File: src/rtl/mult_share_pkg.sv
// Shared types and helpers for the round-robin multiplier-sharing controller.
package mult_share_pkg;

    typedef enum logic [1:0] {
        ST_IDLE = 2'd0,
        ST_RUN  = 2'd1,
        ST_DONE = 2'd2
    } state_t;

    localparam int DEF_WIDTH = 8;
    localparam int DEF_NREQ  = 4;
    localparam int MAX_NREQ  = 16;

    // First set bit of vld at or above ptr, wrapping within n; -1 when none is set.
    function automatic int rr_first(input logic [MAX_NREQ-1:0] vld, input int ptr, input int n);
        int res;
        int idx;
        res = -1;
        for (int k = MAX_NREQ - 1; k >= 0; k--) begin
            if (k < n) begin
                idx = ptr + k;
                if (idx >= n) begin
                    idx = idx - n;
                end
                if (vld[idx]) begin
                    res = idx;
                end
            end
        end
        return res;
    endfunction

endpackage

File: src/rtl/mult_step_dp.sv
// Shift-add multiplier datapath: one load, then one partial-product step per enabled clock.
module mult_step_dp
    import mult_share_pkg::*;
#(
    parameter int WIDTH = DEF_WIDTH
)
(
    input  logic               clk,
    input  logic               rst,
    input  logic               i_load,
    input  logic               i_step,
    input  logic [WIDTH-1:0]   i_opa,
    input  logic [WIDTH-1:0]   i_opb,
    output logic [2*WIDTH-1:0] o_acc_next,
    output logic               o_done_early
);

    logic [2*WIDTH-1:0] r_shift_opa;
    logic [2*WIDTH-1:0] r_acc;
    logic [WIDTH-1:0]   r_shift_opb;
    logic [2*WIDTH-1:0] w_addend;

    // Partial product contributed by the current multiplier bit.
    always_comb begin
        if (r_shift_opb[0]) begin
            w_addend = r_shift_opa;
        end else begin
            w_addend = {(2*WIDTH){1'b0}};
        end
    end

    assign o_acc_next   = r_acc + w_addend;
    // True when no multiplier bits remain after this step's shift.
    assign o_done_early = ((r_shift_opb >> 1) == {WIDTH{1'b0}});

    // Operand shift registers and accumulator.
    always_ff @(posedge clk or posedge rst) begin
        if (rst) begin
            r_shift_opa <= {(2*WIDTH){1'b0}};
            r_shift_opb <= {WIDTH{1'b0}};
            r_acc       <= {(2*WIDTH){1'b0}};
        end else if (i_load) begin
            r_shift_opa <= {{WIDTH{1'b0}}, i_opa};
            r_shift_opb <= i_opb;
            r_acc       <= {(2*WIDTH){1'b0}};
        end else if (i_step) begin
            r_shift_opa <= r_shift_opa << 1;
            r_shift_opb <= r_shift_opb >> 1;
            r_acc       <= o_acc_next;
        end else begin
            r_shift_opa <= r_shift_opa;
            r_shift_opb <= r_shift_opb;
            r_acc       <= r_acc;
        end
    end

endmodule

File: src/rtl/mult_share_ctrl.sv
// Round-robin front end sharing one iterative multiplier among NREQ requesters.
// Build option: define MULT_EARLY_EXIT_EN to finish as soon as no multiplier bits remain.
module mult_share_ctrl
    import mult_share_pkg::*;
#(
    parameter  int WIDTH = DEF_WIDTH,
    parameter  int NREQ  = DEF_NREQ,
    localparam int IDW   = $clog2(NREQ)
)
(
    input  logic                  clk,
    input  logic                  rst,
    input  logic [NREQ-1:0]       req_valid,
    output logic [NREQ-1:0]       req_ready,
    input  logic [NREQ*WIDTH-1:0] req_opa,
    input  logic [NREQ*WIDTH-1:0] req_opb,
    output logic                  rsp_valid,
    input  logic                  rsp_ready,
    output logic [IDW-1:0]        rsp_id,
    output logic [2*WIDTH-1:0]    rsp_result,
    output logic                  busy
);

    localparam int CNTW = (WIDTH > 1) ? $clog2(WIDTH) : 1;
`ifdef MULT_EARLY_EXIT_EN
    localparam bit EARLY_EN = 1'b1;
`else
    localparam bit EARLY_EN = 1'b0;
`endif

    state_t             r_state;
    logic [IDW-1:0]     r_rr_ptr;
    logic [IDW-1:0]     r_id;
    logic [CNTW-1:0]    r_cnt;
    logic               r_rsp_valid;
    logic [IDW-1:0]     r_rsp_id;
    logic [2*WIDTH-1:0] r_rsp_result;
    logic               r_busy;

    int                 w_idx;
    logic               w_found;
    logic [IDW-1:0]     w_grant;
    logic [IDW-1:0]     w_ptr_next;
    logic               w_accept;
    logic               w_step;
    logic               w_last;
    logic               w_done_early;
    logic [WIDTH-1:0]   w_opa;
    logic [WIDTH-1:0]   w_opb;
    logic [2*WIDTH-1:0] w_acc_next;

    assign w_idx      = rr_first(MAX_NREQ'(req_valid), int'(r_rr_ptr), NREQ);
    assign w_found    = (w_idx >= 0);
    assign w_grant    = IDW'(w_idx);
    assign w_ptr_next = (w_grant == IDW'(NREQ - 1)) ? {IDW{1'b0}} : (w_grant + IDW'(1));
    assign w_accept   = (r_state == ST_IDLE) && w_found;
    assign w_step     = (r_state == ST_RUN);
    assign w_last     = (r_cnt == {CNTW{1'b0}}) || (EARLY_EN && w_done_early);
    assign w_opa      = req_opa[int'(w_grant)*WIDTH +: WIDTH];
    assign w_opb      = req_opb[int'(w_grant)*WIDTH +: WIDTH];

    // Grant is only offered while idle, so a finished result blocks new work until it is taken.
    always_comb begin
        req_ready = {NREQ{1'b0}};
        if (w_accept) begin
            req_ready[w_grant] = 1'b1;
        end else begin
            req_ready = {NREQ{1'b0}};
        end
    end

    mult_step_dp #(
        .WIDTH        (WIDTH)
    ) u_dp (
        .clk          (clk),
        .rst          (rst),
        .i_load       (w_accept),
        .i_step       (w_step),
        .i_opa        (w_opa),
        .i_opb        (w_opb),
        .o_acc_next   (w_acc_next),
        .o_done_early (w_done_early)
    );

    // Control FSM with arbitration pointer, step counter and response registers.
    always_ff @(posedge clk or posedge rst) begin
        if (rst) begin
            r_state      <= ST_IDLE;
            r_rr_ptr     <= {IDW{1'b0}};
            r_id         <= {IDW{1'b0}};
            r_cnt        <= {CNTW{1'b0}};
            r_rsp_valid  <= 1'b0;
            r_rsp_id     <= {IDW{1'b0}};
            r_rsp_result <= {(2*WIDTH){1'b0}};
            r_busy       <= 1'b0;
        end else begin
            case (r_state)
                ST_IDLE: begin
                    if (w_accept) begin
                        r_id     <= w_grant;
                        r_cnt    <= CNTW'(WIDTH - 1);
                        r_rr_ptr <= w_ptr_next;
                        r_busy   <= 1'b1;
                        r_state  <= ST_RUN;
                    end else begin
                        r_state  <= ST_IDLE;
                    end
                end
                ST_RUN: begin
                    if (w_last) begin
                        r_rsp_valid  <= 1'b1;
                        r_rsp_id     <= r_id;
                        r_rsp_result <= w_acc_next;
                        r_state      <= ST_DONE;
                    end else begin
                        r_cnt        <= r_cnt - CNTW'(1);
                    end
                end
                ST_DONE: begin
                    if (rsp_ready) begin
                        r_rsp_valid <= 1'b0;
                        r_busy      <= 1'b0;
                        r_state     <= ST_IDLE;
                    end else begin
                        r_state     <= ST_DONE;
                    end
                end
                default: begin
                    r_state     <= ST_IDLE;
                    r_rsp_valid <= 1'b0;
                    r_busy      <= 1'b0;
                end
            endcase
        end
    end

    assign rsp_valid  = r_rsp_valid;
    assign rsp_id     = r_rsp_id;
    assign rsp_result = r_rsp_result;
    assign busy       = r_busy;

endmodule
File: config.mk
export PLATFORM = asap7
export DESIGN_NAME = mult_share_ctrl
export DESIGN_NICKNAME = d
export VERILOG_FILES = /design/src/rtl/mult_share_pkg.sv /design/src/rtl/mult_step_dp.sv /design/src/rtl/mult_share_ctrl.sv
export SDC_FILE = /design/constraint.sdc
export NUM_CORES = 1
export LEC_CHECK = 0
export BUFFER_PORTS_ARGS = -buffer_cell BUFx2_ASAP7_75t_R
export CORE_UTILIZATION = 50
export CORNER = BC
export DETAILED_ROUTE_END_ITERATION = 10
export GPL_TIMING_DRIVEN = 0
export PLACE_DENSITY = 0.76
export SLEW_MARGIN = 20
export SYNTH_ARGS = -nofsm -noshare
export SYNTH_HDL_FRONTEND = slang
export SYNTH_SLANG_ARGS = --single-unit
File: constraint.sdc
# times in ps, capacitances in fF
create_clock -name clk -period 240 [get_ports clk]
set_clock_uncertainty 5 [all_clocks]
set_input_delay 24 -clock clk [delete_from_list [all_inputs] [get_ports clk]]
set_output_delay 24 -clock clk [all_outputs]
set_load 10 [all_outputs]
==> impl_metrics.json, run 1 <==
{
  "swShare_pct": 43.7,
  "start_kind": "flip-flop",
  "combPwrFrac_pct": 72.1,
  "slew_headroom_pct": 79.6,
  "postSynthCellCount": 602,
  "synth.avg_cell_area_sq_um": 0.132,
  "drt_wl_total_um": 1800,
  "start_util_pct": 50.9,
  "grt_pass1_vias": 5861,
  "period_share_pct": 109,
  "dpl-instance-area_sq_um": 92.5,
  "setup_viol": 24,
  "crit_fanout": 6,
  "slew_violations": 0,
  "clk_path_buf_depth": 2,
  "tightest_slew_ps": 65.1,
  "endpoint_kind": "output pin",
  "ant_nets": 0,
  "p_int_w": 0.00239,
  "dieArea_sq_um": 213,
  "drive_above_1_share_pct": 48.4,
  "netSwitchingPower_w": 0.00185,
  "violations": "setup timing",
  "cellPowerDensity_mw_per_mm2": 42500,
  "ys_ff_latch": 69,
  "core_sq_um": 156,
  "worstPathRequired_ps": 211,
  "final_area_sq_um": 99.8,
  "yosysWarnings": 1,
  "max_freq_mhz": 3820,
  "cp.arrival_ps": 233,
  "rsz0062_at_grt": "yes",
  "vias": 6258,
  "die_y_um": 14.6,
  "worst-setup-path-type": "flip-flop to output pin",
  "numCtsBuffers": 9,
  "fin_ws_ps": -21.7,
  "netlist_area_sq_um": 79.3,
  "finalHoldViolations": 0,
  "num_antenna_cells": 0,
  "synth_seq_area_share_pct": 33.0,
  "drc": 0,
  "clock_latency_ps": 49,
  "die_x_um": 14.6,
  "p_total_w": 0.00424,
  "seqPwrFrac_pct": 20.3,
  "ir_drop_mv": 8.78,
  "grt-ovfl-total": 0,
  "slowest_delay_ps": 41,
  "slowest_stage": "DFFASRHQNx1",
  "syn_to_final_growth_pct": 25.9,
  "p_leak_nw": 58.3,
  "worstPathCellList": "BUFx3 -> AND2x4 -> AO21x1 -> AO32x1 -> AO21x2 -> BUFx6f -> AND3x1 -> BUFx6f",
  "drv_cap": 0,
  "hold_class": "primary input to async pin",
  "status": "finished, violations left",
  "hpwl_um": 1400,
  "grt_max_degree": 31,
  "ioPinCount": 95,
  "place_congestion": 0.582,
  "clk_pin_slew_ps": 19,
  "fin_nets": 892,
  "cts_root_buf": "BUFx4",
  "track_usage_pct": 10.5,
  "drt_iter0_markers": 109,
  "portBuffers": 94,
  "std_cell_rows": 46,
  "power.share.clock_pct": 7.6,
  "min_period_ps": 262,
  "cts.sinks": 69,
  "path_common_cell": "BUFx6f",
  "wl_per_cell_um": 1.96,
  "viasPerCell": 6.82,
  "drt-pass1-iter-count": 4,
  "cts_tree": "done",
  "htreeDepth": 3,
  "ys_types": 41,
  "grt_pass1_wl_um": 2860
}
==> layer usage <==
layer	global-route usage [%]	wire [um]	vias to the layer above
M5	3.23	48	0
M6	0	0	0
M2	22.2	627	3406
M3	22.2	913	396
M4	3.46	212	54
M1	-	-	2402
M7	0	0	-
==> what timing repair did <==
item / in CTS / in global routing
hold buffers: 4 / 0
endpoints found under the hold margin: 15 / 0
pin swaps: 27 / 19
gates resized for setup: 46 / 9
setup buffers: 24 / 20
gates cloned: 1 / 0
setup endpoints to repair: 21 / 23
==> power groups by stage <==
| stage | Clock (W) | Sequential [W] | Combinational, W |
|---|---|---|---|
| 2_1_floorplan | 0 | 0.000871 | 0.00242 |
| 3_3_place_gp | 0 | 0.000886 | 0.00272 |
| 3_5_place_dp | 0 | 0.000887 | 0.00276 |
| 4_1_cts | 0.000322 | 0.000865 | 0.00296 |
| 5_1_grt | 0.000335 | 0.000872 | 0.00316 |
| 6_report | 0.000322 | 0.000862 | 0.00306 |
==> layout by cell type (no fill, tap or decap), types with 3 or more instances in the layout <==
| cell | n |
|---|---|
| OA31x2 | 4 |
| XOR2x2 | 11 |
| OR2x2 | 16 |
| AO221x1 | 6 |
| BUFx3 | 46 |
| OAI21x1 | 20 |
| MAJx2 | 7 |
| OA211x2 | 11 |
| DFFASRHQNx1 | 69 |
| BUFx4f | 4 |
| BUFx4 | 9 |
| TIEHIx1 | 69 |
| XNOR2x1 | 3 |
| AO21x2 | 6 |
| OAI22x1 | 13 |
| OR3x1 | 32 |
| NAND2x1 | 16 |
| AND3x1 | 13 |
| BUFx12f | 3 |
| NOR2x2 | 8 |
| AOI211x1 | 4 |
| AO22x1 | 4 |
| BUFx2 | 121 |
| AOI21x1 | 9 |
| BUFx6f | 15 |
| INVx1 | 52 |
| NOR2x1 | 23 |
| OA21x2 | 23 |
| AO32x1 | 10 |
| AO21x1 | 78 |
| OA22x2 | 5 |
| XNOR2x2 | 27 |
| AND2x2 | 64 |
==> worst max-delay path, delay by kind of cell, from the launching register on <==
kind            cells  cell delay, ps
compound gates      3              63
buf+inv             3              50
flops               1              41
simple gates        2              29
==> registers in the layout, summed over array words and instances, names as in the netlist <==
| signal | count |
|---|---|
| r_id | 2 |
| rsp_result | 16 |
| rsp_valid | 1 |
| r_cnt | 3 |
| u_dp.r_acc | 16 |
| busy | 1 |
| r_state | 2 |
| rsp_id | 2 |
| u_dp.r_shift_opa | 16 |
| u_dp.r_shift_opb | 8 |
| r_rr_ptr | 2 |
==> cell type report <==
class	instances	area, sq um
clock inverters	4	0.365
inverters	55	2.46
tie cells	69	3.02
plain buffers	46	4.69
multi-input cells	427	46.8
well taps	92	2.68
flip-flops and latches	69	26.2
fillers	787	55.8
clock buffers	12	1.40
repair buffers	144	12.2
==> metrics by stage <==
stage / TNS (ps) / setup WS (ps) / util, % / hold WS (ps) / cells
detailed placement: -150 / -19.4 / 59.4 / 33.1 / 858
floorplan: -8.47 / -6.03 / - / 23.6 / 670
global placement: -124 / -16.7 / 59.0 / 33.6 / 856
finish: -188 / -21.7 / 64.1 / 3.24 / 918
global route: -325 / -29.0 / 64.1 / 3.63 / 918
CTS: -163 / -30.6 / 63.0 / 4.37 / 901
==> cell families after synthesis <==
| logic type | share of synthesized area [%] |
|---|---|
| AOI/OAI and AO/OA | 28.1 |
| xor gates and xnor gates | 8.35 |
| adders and majority gates | 1.16 |
| buffers and inverters | 8.57 |
| DFF | 33.0 |
| other | 0.0552 |
| and+or+nand+nor | 20.7 |
==> cells in the mapped netlist (all sizes together) <==
cell / n / share of area (%)
MAJ: 7 / 1.2
OAI22: 13 / 2.4
AOI22: 2 / 0.37
AND3: 14 / 1.5
OA21: 23 / 3.0
AND2: 65 / 7.2
OA33: 1 / 0.18
INV: 55 / 3.1
NAND2: 17 / 1.9
NOR3: 1 / 0.20
AOI21: 9 / 1.3
AO32: 10 / 1.5
NOR2: 31 / 3.6
DFFASRHQN: 69 / 33
OAI21: 20 / 2.9
NAND3: 3 / 0.77
AO221: 6 / 1.1
OA211: 11 / 1.6
OR2: 17 / 2.0
TIEHI: 1 / 0.055
AO22: 4 / 0.66
XNOR2: 30 / 6.1
OR3: 32 / 3.5
AO211: 1 / 0.29
OA31: 4 / 1.1
OA22: 5 / 0.92
AO21: 84 / 9.3
BUF: 50 / 5.5
AO31: 2 / 0.59
XOR2: 11 / 2.2
AOI211: 4 / 0.88
==> path summary, 6_finish.rpt <==
| kind | from | end | slack, ps | cells past startpoint |
|---|---|---|---|---|
| max | r_rr_ptr[1]$_DFFE_PP0P_ | req_ready[2] | -22 | 8 |
| min reg2reg | r_cnt[2]$_DFFE_PP0P_ | r_cnt[2]$_DFFE_PP0P_ | 34 | 1 |
| max reg2reg | u_dp.r_shift_opb[0]$_DFFE_PP0P_ | rsp_result[15]$_DFFE_PP0P_ | -17 | 10 |
| max in group asynchronous | rst | u_dp.r_acc[4]$_DFFE_PP0P_ | 168 | 5 |
| min in group clk | rsp_ready | r_state[1]$_DFFE_PP0P_ | 7 | 5 |
| min | rst | rsp_result[12]$_DFFE_PP0P_ | 3 | 4 |
No activity file was read; power rests on OpenSTA's default activity.
==> run 2: changes to the inputs <==
- PLACE_DENSITY: 0.76 -> 0.73
- SLEW_MARGIN: 20 -> not set
- clock period: 240 -> 305 ps (I/O delays scaled with it)
==> run 2 against run 1 <==
The flow now finishes without violations; core utilization is 3.7 points lower; clock-buffer cell count is 1 higher; combinational power is 29% lower; sequential share of layout area is 1.6 points higher.
==> impl_metrics.json, run 2 (synthesis gave the netlist of run 1 again) <==
{
  "cellPowerDensity_mw_per_mm2": 33400,
  "max_freq_mhz": 3380,
  "drt_iter0_markers": 137,
  "ant_nets": 0,
  "slowest_delay_ps": 40,
  "pre_cts_ws_ps": 38.6,
  "drv_cap": 0,
  "ioPinCount": 95,
  "core_sq_um": 156,
  "drt-pass1-iter-count": 4,
  "postCtsSetupBuffers": 0,
  "dieArea_sq_um": 213,
  "wl_per_cell_um": 1.99,
  "hold_class": "primary input to async pin",
  "dpl-instance-area_sq_um": 92.1,
  "clock_latency_ps": 49,
  "portBuffers": 94,
  "worstPathRequired_ps": 270,
  "grt_pass1_vias": 5654,
  "slew_violations": 0,
  "p_total_w": 0.00314,
  "status": "complete, no violations",
  "fin_nets": 846,
  "rsz0062_at_grt": "no",
  "num_antenna_cells": 0,
  "slowest_stage": "DFFASRHQNx1",
  "worst-setup-path-type": "flip-flop to output pin",
  "period_share_pct": 97.1,
  "die_y_um": 14.6,
  "grt-ovfl-total": 0,
  "syn_to_final_growth_pct": 18.6,
  "final_area_sq_um": 94.0,
  "drc": 0,
  "viasPerCell": 6.96,
  "fin_ws_ps": 8.82,
  "setup_tns_ps": 0,
  "endpoint_kind": "output pin",
  "slew_headroom_pct": 60.1,
  "std_cell_rows": 46,
  "p_leak_nw": 52.5,
  "cts.sinks": 69,
  "wl_m4_um": 187,
  "finalHoldViolations": 0,
  "path_common_cell": "BUFx3",
  "start_kind": "flip-flop",
  "whs_ps": 2.60,
  "cts_root_buf": "BUFx4",
  "drt_wl_total_um": 1740,
  "hpwl_um": 1400,
  "grt_max_degree": 38,
  "drive_above_1_share_pct": 43.8,
  "place_congestion": 0.585,
  "grt_pass1_wl_um": 2770,
  "vias": 6071,
  "wl_m2_um": 623,
  "clk_path_buf_depth": 2,
  "min_period_ps": 296,
  "clk_pin_slew_ps": 20,
  "setup_viol": 0,
  "cp.arrival_ps": 261,
  "crit_fanout": 19,
  "htreeDepth": 3,
  "cts_tree": "done",
  "start_util_pct": 50.9,
  "ir_drop_mv": 6.89,
  "die_x_um": 14.6,
  "dr_wl_m3_um": 885,
  "track_usage_pct": 10.2,
  "worstPathCellList": "BUFx3 -> AND2x2 -> AO21x1 -> AO32x1 -> AOI21x1 -> BUFx3 -> AND3x1 -> BUFx2",
  "numCtsBuffers": 9,
  "final_cell_mix": "BUFx2 (127), AO21x1 (82), DFFASRHQNx1 (69), TIEHIx1 (69), AND2x2 (65)",
  "tightest_slew_ps": 128,
  "final_common_cell": "BUFx2"
}
[run 2: cell types whose count changed in the layout (fill, tap and decap cells not counted), moves of 2 or more]
cell,change
AO21x1,+4
AO21x2,-4
BUFx12f,-2
BUFx2,+6
BUFx3,-38
BUFx6f,-11
INVx3,-2
NOR2x1,+5
NOR2x2,-5
[run 2: area by class of cell]
cell class	count	area, sq um
sequential	69	26.2
clock inverter	3	0.292
clock buffer	13	1.63
buffer	48	4.27
tie	69	3.02
timing repair buffer	96	7.25
fill	859	61.6
inverter	55	2.43
tap	92	2.68
multi-input combinational	427	46.3
[run 2: through the flow]
step / std cells / utilization (%)
after detailed placement: 857 / 59.2
final: 872 / 60.4
after CTS: 872 / 60.4
after floorplan: 670 / -
after global placement: 856 / 59.0
after global routing: 872 / 60.4
[run 2: report_power, final]
group          internal [W]  switching, W  leakage, nW
combinational       0.00102       0.00116         43.0
sequential         0.000573      0.000116         7.90
clock              0.000140      0.000131         1.57
total               0.00174       0.00140         52.5
[run 2: what timing repair did]
item	4_1_cts	5_1_grt
setup endpoints to repair	4	3
hold endpoints to repair	1	0
resized for setup	0	3
hold buffers	1	0
gates cloned	0	0
[run 2: path summary, 6_finish.rpt]
kind | from | endpoint | slack [ps] | cells after the start
setup / recovery | r_rr_ptr[1]$_DFFE_PP0P_ | req_ready[3] | 9 | 8
max in group asynchronous | rst | u_dp.r_acc[4]$_DFFE_PP0P_ | 220 | 3
hold reg to reg | r_cnt[2]$_DFFE_PP0P_ | r_cnt[2]$_DFFE_PP0P_ | 34 | 1
setup reg to reg | u_dp.r_shift_opb[0]$_DFFE_PP0P_ | rsp_result[15]$_DFFE_PP0P_ | 37 | 10
hold / removal | rst | rsp_result[0]$_DFFE_PP0P_ | 3 | 2
min in group clk | rsp_ready | r_state[1]$_DFFE_PP0P_ | 4 | 4
[run 2: worst max-delay path: cells and delay by family, from the launching register on]
family	cells	cell delay [ps]
flops	1	40
compound gates	3	55
buf+inv	3	73
simple gates	2	40
[run 2: per-layer routing]
metal  share of wire, %  global-route usage (%)
M4                   11                    3.50
M6                    0                       0
M2                   36                    22.0
M7                    0                       0
M3                   51                    21.4
M5                  2.4                    2.61
